`src/rtl/intercon_bus_ctrl_if.sv`:
```
// Bus-side signal bundle of the round-robin interconnect controller.
// The controller sits on the slave modport; masters/slave drive through the master modport.
`ifndef INTERCON_MASTER_NUM
`define INTERCON_MASTER_NUM 4
`endif

interface intercon_bus_ctrl_if #(
  parameter int unsigned MASTER_NUM = `INTERCON_MASTER_NUM
);
  logic [MASTER_NUM-1:0] m_cyc_i;
  logic                  s_ack_i;
  logic                  s_err_i;
  logic                  s_rty_i;
  logic [MASTER_NUM-1:0] grant_o;
  logic                  cyc_o;
  logic [MASTER_NUM-1:0] last_o;
  logic                  tmo_err_o;

  modport slave (
    input  m_cyc_i, s_ack_i, s_err_i, s_rty_i,
    output grant_o, cyc_o, last_o, tmo_err_o
  );

  modport master (
    output m_cyc_i, s_ack_i, s_err_i, s_rty_i,
    input  grant_o, cyc_o, last_o, tmo_err_o
  );
endinterface

```
`src/rtl/intercon_bus_ctrl.sv`:
```
// Round-robin Wishbone bus controller: registered one-hot grant held for the whole
// bus cycle, priority rotating after each grant, watchdog release of stalled transfers.
`ifndef INTERCON_MASTER_NUM
`define INTERCON_MASTER_NUM 4
`endif

module intercon_bus_ctrl #(
  parameter int unsigned MASTER_NUM = `INTERCON_MASTER_NUM,
  parameter int unsigned TIMEOUT    = 255
) (
  input  logic                 clk_i,
  input  logic                 rst_i,
  intercon_bus_ctrl_if.slave   bus
);

  localparam int unsigned IDX_W = $clog2(MASTER_NUM);
  localparam int unsigned CNT_W = $clog2(TIMEOUT + 1);
  localparam logic [MASTER_NUM-1:0] LAST_RST = {1'b1, {(MASTER_NUM-1){1'b0}}};

  typedef enum logic [1:0] {S_IDLE, S_BUSY, S_DRAIN} state_t;

  state_t                r_state,    w_state_nxt;
  logic [MASTER_NUM-1:0] r_grant,    w_grant_nxt;
  logic [MASTER_NUM-1:0] r_last,     w_last_nxt;
  logic [IDX_W-1:0]      r_last_idx, w_last_idx_nxt;
  logic                  r_cyc,      w_cyc_nxt;
  logic                  r_tmo,      w_tmo_nxt;
  logic [CNT_W-1:0]      r_cnt,      w_cnt_nxt;
  logic [IDX_W-1:0]      w_win_idx;
  logic                  w_term;

  assign w_term = bus.s_ack_i | bus.s_err_i | bus.s_rty_i;

  // Nearest requester after the last owner wins; scanning farthest-first lets the nearest overwrite.
  always_comb begin : arb
    w_win_idx = r_last_idx;
    for (int d = int'(MASTER_NUM); d >= 1; d--) begin
      if (bus.m_cyc_i[IDX_W'((int'(r_last_idx) + d) % int'(MASTER_NUM))]) begin
        w_win_idx = IDX_W'((int'(r_last_idx) + d) % int'(MASTER_NUM));
      end
    end
  end

  always_ff @(posedge clk_i) begin : state_reg
    if (rst_i) begin
      r_state <= S_IDLE;
    end else begin
      r_state <= w_state_nxt;
    end
  end

  always_comb begin : next_state
    w_state_nxt    = r_state;
    w_grant_nxt    = r_grant;
    w_last_nxt     = r_last;
    w_last_idx_nxt = r_last_idx;
    w_cyc_nxt      = r_cyc;
    w_cnt_nxt      = r_cnt;
    w_tmo_nxt      = 1'b0;
    case (r_state)
      S_IDLE: begin
        if (|bus.m_cyc_i) begin
          w_grant_nxt    = MASTER_NUM'(1) << w_win_idx;
          w_last_nxt     = MASTER_NUM'(1) << w_win_idx;
          w_last_idx_nxt = w_win_idx;
          w_cyc_nxt      = 1'b1;
          w_cnt_nxt      = '0;
          w_state_nxt    = S_BUSY;
        end
      end
      S_BUSY: begin
        // Owner drop beats termination, which beats watchdog expiry.
        if (!bus.m_cyc_i[r_last_idx]) begin
          w_grant_nxt = '0;
          w_cyc_nxt   = 1'b0;
          w_cnt_nxt   = '0;
          w_state_nxt = S_IDLE;
        end else if (w_term) begin
          w_cnt_nxt = '0;
        end else if (r_cnt == CNT_W'(TIMEOUT - 1)) begin
          w_tmo_nxt   = 1'b1;
          w_grant_nxt = '0;
          w_cyc_nxt   = 1'b0;
          w_cnt_nxt   = '0;
          w_state_nxt = S_DRAIN;
        end else begin
          w_cnt_nxt = r_cnt + CNT_W'(1);
        end
      end
      S_DRAIN: begin
        if (!bus.m_cyc_i[r_last_idx]) begin
          w_state_nxt = S_IDLE;
        end
      end
      default: begin
        w_state_nxt = S_IDLE;
      end
    endcase
  end

  always_ff @(posedge clk_i) begin : out_regs
    if (rst_i) begin
      r_grant    <= '0;
      r_last     <= LAST_RST;
      r_last_idx <= IDX_W'(MASTER_NUM - 1);
      r_cyc      <= 1'b0;
      r_tmo      <= 1'b0;
      r_cnt      <= '0;
    end else begin
      r_grant    <= w_grant_nxt;
      r_last     <= w_last_nxt;
      r_last_idx <= w_last_idx_nxt;
      r_cyc      <= w_cyc_nxt;
      r_tmo      <= w_tmo_nxt;
      r_cnt      <= w_cnt_nxt;
    end
  end

  assign bus.grant_o   = r_grant;
  assign bus.cyc_o     = r_cyc;
  assign bus.last_o    = r_last;
  assign bus.tmo_err_o = r_tmo;

endmodule

```
`src/flat_wrapper.sv`:
```
// flat-port wrapper written by rule: the top's interface ports become plain ports
module intercon_bus_ctrl_flat 
#(
  parameter int unsigned MASTER_NUM = `INTERCON_MASTER_NUM,
  parameter int unsigned TIMEOUT    = 255
)
  (clk_i, rst_i, bus_m_cyc_i, bus_s_ack_i, bus_s_err_i, bus_s_rty_i, bus_grant_o, bus_cyc_o, bus_last_o, bus_tmo_err_o);
  intercon_bus_ctrl_if #(.MASTER_NUM(MASTER_NUM)) bus_i ();
  input  logic clk_i;
  input  logic rst_i;
  input wire logic [$bits(bus_i.m_cyc_i)-1:0] bus_m_cyc_i;
  input wire logic [$bits(bus_i.s_ack_i)-1:0] bus_s_ack_i;
  input wire logic [$bits(bus_i.s_err_i)-1:0] bus_s_err_i;
  input wire logic [$bits(bus_i.s_rty_i)-1:0] bus_s_rty_i;
  output wire logic [$bits(bus_i.grant_o)-1:0] bus_grant_o;
  output wire logic [$bits(bus_i.cyc_o)-1:0] bus_cyc_o;
  output wire logic [$bits(bus_i.last_o)-1:0] bus_last_o;
  output wire logic [$bits(bus_i.tmo_err_o)-1:0] bus_tmo_err_o;
  assign bus_i.m_cyc_i = bus_m_cyc_i;
  assign bus_i.s_ack_i = bus_s_ack_i;
  assign bus_i.s_err_i = bus_s_err_i;
  assign bus_i.s_rty_i = bus_s_rty_i;
  assign bus_grant_o = bus_i.grant_o;
  assign bus_cyc_o = bus_i.cyc_o;
  assign bus_last_o = bus_i.last_o;
  assign bus_tmo_err_o = bus_i.tmo_err_o;
  intercon_bus_ctrl #(.MASTER_NUM(MASTER_NUM), .TIMEOUT(TIMEOUT)) u_core (.clk_i(clk_i), .rst_i(rst_i), .bus(bus_i));
endmodule
```
`config.mk`:
```
export PLATFORM = asap7
export DESIGN_NAME = intercon_bus_ctrl_flat
export DESIGN_NICKNAME = d
export VERILOG_FILES = /design/src/rtl/intercon_bus_ctrl_if.sv /design/src/rtl/intercon_bus_ctrl.sv /design/src/flat_wrapper.sv
export SDC_FILE = /design/constraint.sdc
export NUM_CORES = 1
export LEC_CHECK = 0
export ABC_AREA = 1
export BUFFER_PORTS_ARGS = -buffer_cell BUFx4_ASAP7_75t_R
export CAP_MARGIN = 20
export CORE_ASPECT_RATIO = 1.1
export CORE_MARGIN = 1
export CORE_UTILIZATION = 45
export CORNER = TC
export DETAILED_ROUTE_END_ITERATION = 8
export GPL_TIMING_DRIVEN = 1
export HOLD_SLACK_MARGIN = 10.0
export PLACE_DENSITY = 0.66
export SYNTH_ARGS = -nofsm -noshare
export SYNTH_HDL_FRONTEND = slang
export SYNTH_SLANG_ARGS = --single-unit
```
`constraint.sdc`:
```
# times in ps, capacitances in fF
create_clock -name clk_i -period 410 [get_ports clk_i]
set_input_delay 0 -clock clk_i [delete_from_list [all_inputs] [get_ports clk_i]]
set_output_delay 0 -clock clk_i [all_outputs]
set_load 10 [all_outputs]
```
# After elaboration in Yosys (flattened, before gate mapping)

Index checks and enable logic that the tools add are counted.

Register bits after elaboration: 22
Input bits: 9
Output and inout bits: 10
Word-level logic and storage cells: 77

Add/subtract/negate cells: 5
Magnitude comparators: 5
Equal/unequal tests: 7
Shifts and indexed selects: 1
Multiplexer cells: 40
Bitwise gates (word level): 4
Reduce and logical (&&, ||, !) cells: 8

Operators by type and width:

| cell                                                                     | count |
|---|---|
| 8-bit 2-to-1 mux                                                         | 4 |
| 2-bit 2-to-1 mux                                                         | 9 |
| 2-bit by 4-bit < comparator with 1-bit output (second input constant)    | 4 |
| 4-bit 2-to-1 mux                                                         | 4 |
| 8-bit case mux with 2 select lines                                       | 1 |
| 1-bit 2-to-1 mux                                                         | 14 |
| 1-bit binary-select mux with 2-bit select                                | 5 |
| 8-bit by 1-bit adder with 8-bit output (second input constant)           | 1 |
| 8-bit equality test (second input constant)                              | 1 |
| 4-bit case mux with 2 select lines                                       | 1 |
| 4-bit AND reduction                                                      | 2 |
| 4-bit OR reduction                                                       | 2 |
| 3-bit inequality test (second input constant)                            | 2 |
| 2-bit case mux with 3 select lines                                       | 1 |
| 2-bit by 1-bit adder with 2-bit output (second input constant)           | 2 |
| 2-bit adder (second input constant)                                      | 2 |
| 2-bit AND reduction                                                      | 2 |
| 1-bit by 2-bit << shifter with 4-bit output (first input constant)       | 1 |
| 2-bit by 3-bit < comparator with 1-bit output (second input constant)    | 1 |
| 2-bit by 1-bit equality test with 1-bit output (second input constant)   | 1 |
| 2-bit equality test (second input constant)                              | 1 |
| 2-bit zero test                                                          | 1 |
| 2-bit by 1-bit inequality test with 1-bit output (second input constant) | 1 |
| 2-bit inequality test (second input constant)                            | 1 |
| other kinds (4)                                                          | 6 |

# Logic depth before layout (Yosys ltp)

Gate-level depths: netlist of run 1.

Depth in word-level cells: 11
Gate-level depth with buffers: 10
Mapped depth without buffers: 9

# Worst setup path before layout of run 1

Ideal clock, no wire load.

Path type: reg2reg
From: register u_core.r_last_idx[0]
To: register u_core.r_grant[3], in the netlist u_core.bus.grant_o[3]
Library setup time: 21.6 ps
Data arrival time: 236.2 ps
Data required time: 388.4 ps
Slack: 152.2 ps
Stages on the path, launching flop included: 9
Buffers on the path: 1
Clock period less this slack: 257.8 ps
Cells stage by stage: DFFHQNx1 -> BUFx12f -> XNOR2x2 -> OAI21x1 -> NAND2x1 -> AOI21x1 -> XOR2x2 -> OR2x2 -> AOI21x1

Longest elaborated chain between the ends: 11
Elaborated cells on any way between the ends: 29
Classes of those cells: add/sub (4); eq/ne (2); shift (1); mux (21); reduce/logical (1)

Ends and longest elaborated chain:

| what                                                | line                                             | source |
|---|---|---|
| start, declared                                     | intercon_bus_ctrl.sv:25                          | `logic [IDX_W-1:0] r_last_idx, w_last_idx_nxt;` |
| start signal, assigned                              | intercon_bus_ctrl.sv:105                         | `r_last_idx <= IDX_W'(MASTER_NUM - 1);` |
| start signal, assigned                              | intercon_bus_ctrl.sv:112                         | `r_last_idx <= w_last_idx_nxt;` |
| 2-bit by 1-bit adder with 2-bit output              | intercon_bus_ctrl.sv:38, intercon_bus_ctrl.sv:39 |  |
| 1-bit binary-select mux with 2-bit select           | intercon_bus_ctrl.sv:38                          | `if (bus.m_cyc_i[IDX_W'((int'(r_last_idx) + d) % int'(MASTER_NUM))]) begin` |
| 1-bit 2-to-1 mux (not written as such) (2 in a row) | intercon_bus_ctrl.sv:38                          |  |
| 2-bit 2-to-1 mux (4 in a row)                       | intercon_bus_ctrl.sv:38                          |  |
| 1-bit by 2-bit << shifter with 4-bit output         | intercon_bus_ctrl.sv:63                          | `w_grant_nxt = MASTER_NUM'(1) << w_win_idx;` |
| 4-bit 2-to-1 mux                                    | intercon_bus_ctrl.sv:62                          | `if (\|bus.m_cyc_i) begin` |
| 4-bit case mux with 2 select lines                  | intercon_bus_ctrl.sv:60                          | `case (r_state)` |
| end signal, assigned                                | intercon_bus_ctrl.sv:110                         | `r_grant <= w_grant_nxt;` |
| end, declared                                       | intercon_bus_ctrl.sv:23                          | `logic [MASTER_NUM-1:0] r_grant, w_grant_nxt;` |

Parallel ways exist; a longest one is shown, timed or not. The select of a mux whose other input is x is not followed.
A chain may end at the register's enable or synchronous reset.

# Worst setup path in the final report of run 1

Same ends and word-level chain as after synthesis.

==> results.sh, run 1 <==
export IMPL_dr_total_vias=1251
export IMPL_final_max_slew_viol_count=0
export IMPL_path_delay_family="flip-flops"
export IMPL_cts_tree="done"
export IMPL_num_rows=25
export IMPL_htree_levels=1
export IMPL_syn_inst=161
export IMPL_dieHeight_um=8.86
export IMPL_dpl_instance_area_um2=22.2
export IMPL_crit_fanout=10
export IMPL_crit_path_start_kind="register"
export IMPL_power_density_mw_per_mm2=13500
export IMPL_hpwl_um=253
export IMPL_final_cell_mix="INVx1, NAND2x1, DFFHQNx1, BUFx4, AOI21x1"
export IMPL_cts_root_buf="BUFx2"
export IMPL_diodes=0
export IMPL_syn_area_um2=19.3
export IMPL_grt_overflow=0
export IMPL_clock_path_buffers=2
export IMPL_period_minus_slack_ps=295
export IMPL_grt_pass1_vias=1296
export IMPL_areaGrowthSynthToFinish_pct=18.4
export IMPL_setup_viol=0
export IMPL_setup_ws_ps=115
export IMPL_post_route_period_util=0.721
export IMPL_crit_type="register to register"
export IMPL_slowest_stage="DFFHQNx1"
export IMPL_hold_viol=0
export IMPL_ys_types=26
export IMPL_synth_warnings=1
export IMPL_clkLatencyLatePin_ps=49
export IMPL_nets=195
export IMPL_antenna_left=0
export IMPL_crit_chain="XOR2x1 > OAI21x1 > NAND2x1 > AOI21x1 > XOR2x2 > OR2x2 > AOI21x1"
export IMPL_rsz0062_at_grt="false"
export IMPL_seq_power_share=0.323
export IMPL_die_area_um2=73.0
export IMPL_cp_arrival_ps=333
export IMPL_finClkSkew_ps=4.62
export IMPL_wl_m3_um=156
export IMPL_cts_hold_buf=4
export IMPL_power_switching_mw=0.145
export IMPL_cp_required_ps=447
export IMPL_ios=19
export IMPL_relSlewSlack=0.650
export IMPL_grt_max_degree=14
export IMPL_fmax_mhz=3380
export IMPL_tightest_slew_ps=112
export IMPL_place_ws_ps=116
export IMPL_synth_seq_area_share=0.333
export IMPL_postCtsSetupBuffers=0
export IMPL_dr_pass1_iters=2
export IMPL_final_area_um2=22.8
export IMPL_avgRoutedWirePerCell_um=1.27
export IMPL_cp_common_cell="AOI21x1"
export IMPL_holdWs_ps=11.3
export IMPL_die_x_um=8.24
export IMPL_p_int_mw=0.162
export IMPL_clkTransAtPathRegs_ps=40
export IMPL_peakVddDrop_mv=2.25
export IMPL_drv_cap=0
export IMPL_gr_usage_all_layers=0.0561
export IMPL_status="finished, final reports clean"
export IMPL_routed_top_layer="M5"
export IMPL_core_region_area_um2=41.9
export IMPL_wl_m4_um=18
export IMPL_hold_class="input pin to register"
export IMPL_cts_buffers=3
export IMPL_final_setup_tns_ps=0
export IMPL_sw_frac_of_total=0.473
export IMPL_wirelength_um=298
export IMPL_initial_core_util=0.460
export IMPL_final_common_cell="INVx1"
export IMPL_p_leak_nw=19.0
export IMPL_cp_end_kind="register"
export IMPL_cts_resized=0
export IMPL_drt_initial_drc_count=25
export IMPL_pwr_share_comb=0.582
export IMPL_via_per_inst=5.32
export IMPL_m2Wirelength_um=111
export IMPL_p_clk_frac=0.095
export IMPL_final_layout_size_suffix_gt1_frac=0.276
export IMPL_cpPeakStageDelay_ps=106
export IMPL_ys_seq_elements=22
export IMPL_cp_num_buf_inv=0
export IMPL_synth_area_per_cell_um2=0.120
export IMPL_synth_nets=170
export IMPL_grt_pass1_wl_um=526
export IMPL_gp_congestion=0.477
export IMPL_post_route_util=0.544
export IMPL_cts_sinks=22
export IMPL_remaining_drc_errors=0
export IMPL_io_buffers=18
## metal layers
layer,up-vias,global-route usage
M7,-,0
M6,0,0
M5,0,0.0222
M4,11,0.0154
M3,35,0.123
M2,649,0.110
M1,556,-
## tightest hold or removal path: stages
cell and delay, ps:
BUFx2 13, BUFx4 23, BUFx2 31, AOI21x1 12
## logic make-up after synthesis
family          count (synthesis)  synth area share
flops                          22             0.333
xor+xnor                        5            0.0424
buf+inv                        35            0.0983
compound gates                 39             0.223
simple gates                   60             0.303
## layout make-up
class	instances	area, um^2
Clock buffer	3	0.219
Inverter	33	1.56
Clock inverter	1	0.0729
Tap cell	50	1.46
Sequential cell	22	6.42
Multi-Input combinational cell	104	11.0
Timing Repair Buffer	22	2.13
Fill cell	234	19.1
## cell usage after synthesis (all sizes together)
library cell,count,area share
AOI211,2,0.018
AND2,5,0.023
OR3,1,0.0045
OA21,5,0.026
OA211,1,0.0061
AND4,3,0.017
AND3,8,0.036
AOI21,15,0.091
AO21,10,0.045
DFFHQN,22,0.33
XOR2,4,0.034
OAI21,6,0.036
NOR2,10,0.045
OR2,3,0.014
NAND3,4,0.033
NOR3,1,0.0083
INV,33,0.081
BUF,2,0.017
XNOR2,1,0.0083
NAND2,25,0.12
## path summary, 6_finish.rpt
| kind | from | end | slack (ps) | depth (start not counted) |
|---|---|---|---|---|
| setup / recovery | u_core.r_last_idx[0] | u_core.bus.grant_o[3] | 115 | 7 |
| hold / removal | rst_i | u_core.bus.grant_o[2] | 11 | 4 |
| setup reg to reg | u_core.r_last_idx[0] | u_core.bus.grant_o[3] | 115 | 7 |
| hold reg to reg | u_core.r_cnt[6] | u_core.r_cnt[6] | 65 | 2 |
## metrics by stage
stage               cells  power, mW
floorplan             161      0.258
global placement      227      0.281
detailed placement    227      0.282
CTS                   235      0.309
global route          235      0.318
finish                235      0.307
## power groups by stage
stage,Sequential (mW),Combinational [mW],Clock (mW)
final,0.0991,0.179,0.0290
after global routing,0.100,0.187,0.0314
after CTS,0.0993,0.180,0.0295
after detailed placement,0.103,0.180,0
after global placement,0.102,0.179,0
after floorplan,0.0974,0.160,0
## registers in the layout, indices dropped and copies added (netlist names)
register              cells
u_core.r_cnt              8
u_core.bus.grant_o        4
u_core.r_state            2
u_core.bus.tmo_err_o      1
u_core.bus.cyc_o          1
u_core.bus.last_o         4
u_core.r_last_idx         2
Note: power is estimated with default switching activity, not from simulation.
==> inputs of run 2 (changes only) <==
ABC_AREA = 0   (was 1)
PLACE_DENSITY = 0.67   (was 0.66)
clock period = 276 ps   (was 410 ps; I/O delays follow)
==> run 2 against run 1 <==
Non-clock buffer count rose by 13. Synthesized cell count fell by 13%. Clock skew rose by 0.072 ps. Sequential power rose by 7%. Die area fell by 7.4%. Sequential cell count did not move. Largest cell class unchanged. Critical path depth fell by 2. Count of clock-buffer cells in the layout did not move. First-iteration DRC count fell by 76%. Largest power group is now sequential cells. Core utilization rose by 4.7 points. Wire length rose by 1.0%.
==> results.sh, run 2 <==
export IMPL_final_layout_size_suffix_gt1_frac=0.395
export IMPL_final_area_um2=21.6
export IMPL_nets=182
export IMPL_cp_end_kind="register"
export IMPL_dr_total_vias=1257
export IMPL_yosys_top_cells_area="DFFHQNx1, NAND2x1, INVx1"
export IMPL_crit_reg2reg_launch="u_core.r_last_idx[0]"
export IMPL_largest_reg_flops=8
export IMPL_period_minus_slack_ps=258
export IMPL_critPathLaunch="u_core.r_last_idx[0]"
export IMPL_postCtsSetupBuffers=0
export IMPL_hold_path_depth=4
export IMPL_synth_nets=149
export IMPL_crit_fanout=8
export IMPL_synthArstFlopShare=0
export IMPL_cpPeakStageDelay_ps=74
export IMPL_status="finished, final reports clean"
export IMPL_avgRoutedWirePerCell_um=1.38
export IMPL_power_density_mw_per_mm2=10500
export IMPL_post_route_util=0.592
export IMPL_setup_viol=0
export IMPL_crit_type="register to register"
export IMPL_initial_core_util=0.477
export IMPL_cts_buffers=3
export IMPL_post_route_period_util=0.934
export IMPL_synth_warnings=1
export IMPL_tightest_slew_ps=113
export IMPL_cts_resized=0
export IMPL_top_register="u_core.r_cnt"
export IMPL_syn_area_um2=17.4
export IMPL_seq_power_share=0.470
export IMPL_ys_types=28
export IMPL_num_fill_cells=200
export IMPL_diodes=0
export IMPL_syn_inst=140
export IMPL_io_buffers=18
export IMPL_finClkSkew_ps=4.69
export IMPL_synth_flop_cell="DFFHQNx1"
export IMPL_rsz0062_at_grt="false"
export IMPL_die_area_um2=67.6
export IMPL_cts_tree="done"
export IMPL_final_cell_mix="INVx1, DFFHQNx1, BUFx4, BUFx2, NAND2x1"
export IMPL_multi_input_area_um2=9.46
export IMPL_synth_area_per_cell_um2=0.124
export IMPL_hold_viol=0
export IMPL_hold_class="input pin to register"
export IMPL_antenna_left=0
export IMPL_dr_pass1_iters=2
export IMPL_htree_levels=1
export IMPL_crit_chain="NAND2x1 > OA211x2 > OR4x1 > OAI21x1 > AND4x2"
export IMPL_slowest_stage="DFFHQNx1"
export IMPL_rrSetupSlack_ps=18
export IMPL_die_x_um=7.93
export IMPL_cts_sinks=22
export IMPL_hpwl_um=228
export IMPL_drv_cap=0
export IMPL_via_per_inst=5.77
export IMPL_final_max_slew_viol_count=0
export IMPL_wirelength_um=301
export IMPL_num_rows=23
export IMPL_core_region_area_um2=36.6
export IMPL_gp_congestion=0.458
export IMPL_grt_pass1_vias=1281
export IMPL_sw_frac_of_total=0.353
export IMPL_cp_arrival_ps=295
export IMPL_p_leak_nw=19.1
export IMPL_dieHeight_um=8.53
export IMPL_ios=19
export IMPL_instances_no_fill=218
export IMPL_holdWs_ps=10.3
export IMPL_grt_pass1_wl_um=518
export IMPL_areaGrowthSynthToFinish_pct=24.1
export IMPL_grt_overflow=0
export IMPL_fmax_mhz=3880
export IMPL_r2r_end="u_core.r_cnt[7]"
export IMPL_gr_usage_all_layers=0.0602
export IMPL_crit_path_start_kind="register"
export IMPL_hold_end="u_core.bus.last_o[3]"
export IMPL_clkTransAtPathRegs_ps=40
export IMPL_pwr_share_comb=0.339
export IMPL_clkLatencyLatePin_ps=49
export IMPL_grt_max_degree=14
export IMPL_final_setup_tns_ps=0
export IMPL_place_inst=202
export IMPL_relSlewSlack=0.648
export IMPL_remaining_drc_errors=0
export IMPL_netlist_top_cells_count="DFFHQNx1, INVx1, NAND2x1, OR3x1"
export IMPL_cts_root_buf="BUFx2"
export IMPL_synth_seq_area_share=0.368
export IMPL_p_int_mw=0.146
export IMPL_rr_worst_depth=5
export IMPL_ff_latch_area_um2=6.42
export IMPL_cts_hold_buf=12
export IMPL_p_clk_frac=0.192
export IMPL_hp_start="bus_m_cyc_i[3]"
export IMPL_dpl_instance_area_um2=20.5
export IMPL_cp_required_ps=314
export IMPL_peakVddDrop_mv=6.42
export IMPL_drt_initial_drc_count=6
export IMPL_synth_top_area_share=0.368
export IMPL_power_switching_mw=0.0798
export IMPL_synth_area_leader_cell="DFFHQNx1"
export IMPL_ys_seq_elements=22
export IMPL_clock_path_buffers=2
[run 2: how the worst max path moves through the flow]
| stage | endpoint | slack, ps | cells after the start |
|---|---|---|---|
| 3_3_place_gp | u_core.r_cnt[5] | 24 | 5 |
| 4_1_cts | u_core.r_cnt[5] | 18 | 5 |
| 6_report | u_core.r_cnt[7] | 18 | 5 |
| 5_1_grt | u_core.r_cnt[7] | 9 | 5 |
| 2_1_floorplan | u_core.r_cnt[1] | 17 | 5 |
| 3_5_place_dp | u_core.r_cnt[1] | 21 | 5 |
[run 2: cell families (layout without fill, tap and decap cells)]
group,after synthesis,count (layout),share of synthesized area
xor gates and xnor gates,3,3,0.0276
DFF,22,22,0.368
AOI/OAI and AO/OA,30,30,0.206
buffers and inverters,29,61,0.0887
and+or+nand+nor,56,56,0.310
[run 2: layout make-up]
cell class	instances	area share
Clock buffer	3	0.0101
Clock inverter	1	0.00337
Inverter	22	0.0445
Multi-Input combinational cell	89	0.438
Sequential cell	22	0.297
Tap cell	46	0.0620
Timing Repair Buffer	35	0.146
[run 2: worst max-delay path: cells and delay by family (launching register included)]
kind	cells	cell delay [ps]
AOI/OAI and AO/OA	2	74
DFF	1	74
and+or+nand+nor	3	97
[run 2: through the flow]
step | setup WS, ps | total power [mW]
floorplan | 17.1 | 0.168
global placement | 23.8 | 0.183
detailed placement | 20.6 | 0.184
CTS | 17.8 | 0.227
global route | 8.79 | 0.232
finish | 18.2 | 0.226
[run 2: layer usage]
metal,routed length (um),track usage,vias up
M1,-,-,541
M2,115,0.121,666
M3,159,0.132,34
M4,15,0.0166,16
M5,11,0.0211,0
M6,0,0,0
M7,0,0,-
[run 2: power groups by stage]
stage / combinational, mW / clock, mW / sequential, mW
after floorplan: 0.0574 / 0 / 0.110
after CTS: 0.0770 / 0.0436 / 0.106
after global routing: 0.0797 / 0.0457 / 0.107
final: 0.0765 / 0.0433 / 0.106
after global placement: 0.0729 / 0 / 0.111
after detailed placement: 0.0737 / 0 / 0.111
==> inputs of run 3 (changes only) <==
REMOVE_ABC_BUFFERS = 1   (was unset)
==> run 3 against run 2 <==
Power up 0.14%. Sequential cell count did not move. Register-to-register slack got worse by 6 ps. Cell count is 0.46% lower. Combinational power barely moved. Clock skew up 0.35 ps. Worst hold slack improved by 1.7 ps. Worst setup slack lost 5.8 ps. Sequential power hardly changed. Die area stayed put.
==> results.sh, run 3 (synthesis gave the netlist of run 2 again) <==
export IMPL_via_per_inst=5.66
export IMPL_remaining_drc_errors=0
export IMPL_final_max_slew_viol_count=0
export IMPL_cts_buffers=3
export IMPL_num_rows=23
export IMPL_top_register="u_core.r_cnt"
export IMPL_cts_tree="done"
export IMPL_p_leak_nw=18.8
export IMPL_gp_congestion=0.475
export IMPL_power_density_mw_per_mm2=10500
export IMPL_tightest_slew_ps=110
export IMPL_crit_fanout=8
export IMPL_die_area_um2=67.6
export IMPL_hpwl_um=234
export IMPL_rr_worst_depth=5
export IMPL_avgRoutedWirePerCell_um=1.39
export IMPL_hold_class="input pin to register"
export IMPL_wirelength_um=302
export IMPL_critPathLaunch="u_core.r_last_idx[1]"
export IMPL_fin_total_pwr_mw=0.226
export IMPL_hold_viol=0
export IMPL_dieHeight_um=8.53
export IMPL_largest_reg_flops=8
export IMPL_critPathCapture="u_core.r_cnt[7]"
export IMPL_clkTransAtPathRegs_ps=41
export IMPL_finClkSkew_ps=5.04
export IMPL_pwr_share_comb=0.338
export IMPL_fmax_mhz=3790
export IMPL_final_layout_size_suffix_gt1_frac=0.392
export IMPL_path_delay_family="simple AND/OR/NAND/NOR gates"
export IMPL_io_buffers=18
export IMPL_dr_total_vias=1228
export IMPL_areaGrowthSynthToFinish_pct=23.6
export IMPL_cts_root_buf="BUFx2"
export IMPL_dr_pass1_iters=2
export IMPL_clkLatencyLatePin_ps=50
export IMPL_num_fill_cells=190
export IMPL_status="finished, final reports clean"
export IMPL_setup_viol=0
export IMPL_cts_resized=0
export IMPL_rsz0062_at_grt="false"
export IMPL_sw_frac_of_total=0.354
export IMPL_diodes=0
export IMPL_cp_num_buf_inv=1
export IMPL_cp_arrival_ps=302
export IMPL_power_switching_mw=0.0801
export IMPL_drv_cap=0
export IMPL_p_int_mw=0.146
export IMPL_seq_power_share=0.471
export IMPL_grt_max_degree=14
export IMPL_cp_depth=5
export IMPL_grt_pass1_wl_um=520
export IMPL_slowest_stage="DFFHQNx1"
export IMPL_crit_type="register to register"
export IMPL_die_x_um=7.93
export IMPL_crit_path_start_kind="register"
export IMPL_peakVddDrop_mv=5.94
export IMPL_grt_pass1_vias=1269
export IMPL_cts_sinks=22
export IMPL_final_setup_tns_ps=0
export IMPL_core_region_area_um2=36.6
export IMPL_cp_required_ps=314
export IMPL_cp_end_kind="register"
export IMPL_clock_path_buffers=2
export IMPL_crit_chain="INVx1 > OA211x2 > OR4x1 > OAI21x1 > AND4x2"
export IMPL_post_route_util=0.589
export IMPL_post_route_period_util=0.955
export IMPL_cpPeakStageDelay_ps=70
export IMPL_drt_initial_drc_count=16
export IMPL_htree_levels=1
export IMPL_initial_core_util=0.477
export IMPL_rrSetupSlack_ps=12
export IMPL_ios=19
export IMPL_grt_overflow=0
export IMPL_r2r_end="u_core.r_cnt[7]"
export IMPL_holdWs_ps=12.0
export IMPL_final_cell_mix="INVx1, DFFHQNx1, BUFx4, BUFx2, NAND2x1"
export IMPL_nets=181
export IMPL_crit_reg2reg_launch="u_core.r_last_idx[1]"
export IMPL_antenna_left=0
export IMPL_period_minus_slack_ps=264
export IMPL_gr_usage_all_layers=0.0612
export IMPL_p_clk_frac=0.192
export IMPL_relSlewSlack=0.655
[run 3: cell types whose count changed in the layout (fill, tap and decap cells not counted)]
cell   delta
BUFx3     -1
[run 3: what timing repair did]
item	4_1_cts	5_1_grt
setup buffers	0	0
hold endpoints to repair	13	0
hold buffers	12	0
[run 3: power groups by stage]
| stage | registers (mW) | clock network, mW | logic (mW) |
|---|---|---|---|
| floorplan | 0.112 | 0 | 0.0521 |
| global placement | 0.111 | 0 | 0.0732 |
| detailed placement | 0.111 | 0 | 0.0737 |
| CTS | 0.107 | 0.0444 | 0.0768 |
| global route | 0.107 | 0.0469 | 0.0792 |
| finish | 0.106 | 0.0434 | 0.0764 |
[run 3: through the flow]
stage,worst slack [ps],instance area [um^2],instances
after global routing,5.31,21.5,217
after global placement,18.1,20.4,201
final,12.4,21.5,217
after CTS,11.8,21.5,217
after detailed placement,13.8,20.4,201
after floorplan,16.8,16.8,133
[run 3: layout make-up]
class / count / area (um^2) / area share
Clock buffer: 3 / 0.219 / 0.0102
Clock inverter: 1 / 0.0729 / 0.00339
Inverter: 22 / 0.962 / 0.0447
Multi-Input combinational cell: 89 / 9.46 / 0.439
Sequential cell: 22 / 6.42 / 0.298
Tap cell: 46 / 1.34 / 0.0623
Timing Repair Buffer: 34 / 3.06 / 0.142
[run 3: worst reg2reg max path: stages (launching register included)]
cell and delay, ps:
DFFHQNx1 70, INVx1 21, OA211x2 44, OR4x1 41, OAI21x1 33, AND4x2 44
[run 3: worst min-delay path by stage]
stage | slack (ps) | end | depth (start not counted) | start
after floorplan | -5 | u_core.bus.last_o[0] | 1 | rst_i
after global placement | 36 | u_core.bus.last_o[0] | 2 | rst_i
after detailed placement | 36 | u_core.bus.last_o[0] | 2 | rst_i
after CTS | 11 | u_core.bus.grant_o[3] | 5 | rst_i
after global routing | 11 | u_core.bus.grant_o[3] | 5 | rst_i
final | 12 | u_core.bus.grant_o[3] | 5 | rst_i
[run 3: metal layers]
metal	share of wire	wire [um]	up-vias	GRT usage
M4	0.046	14	17	0.0178
M3	0.54	164	34	0.139
M5	0.036	11	0	0.0185
M2	0.37	112	638	0.119
M1	-	-	539	-
M7	0	0	-	0
M6	0	0	0	0
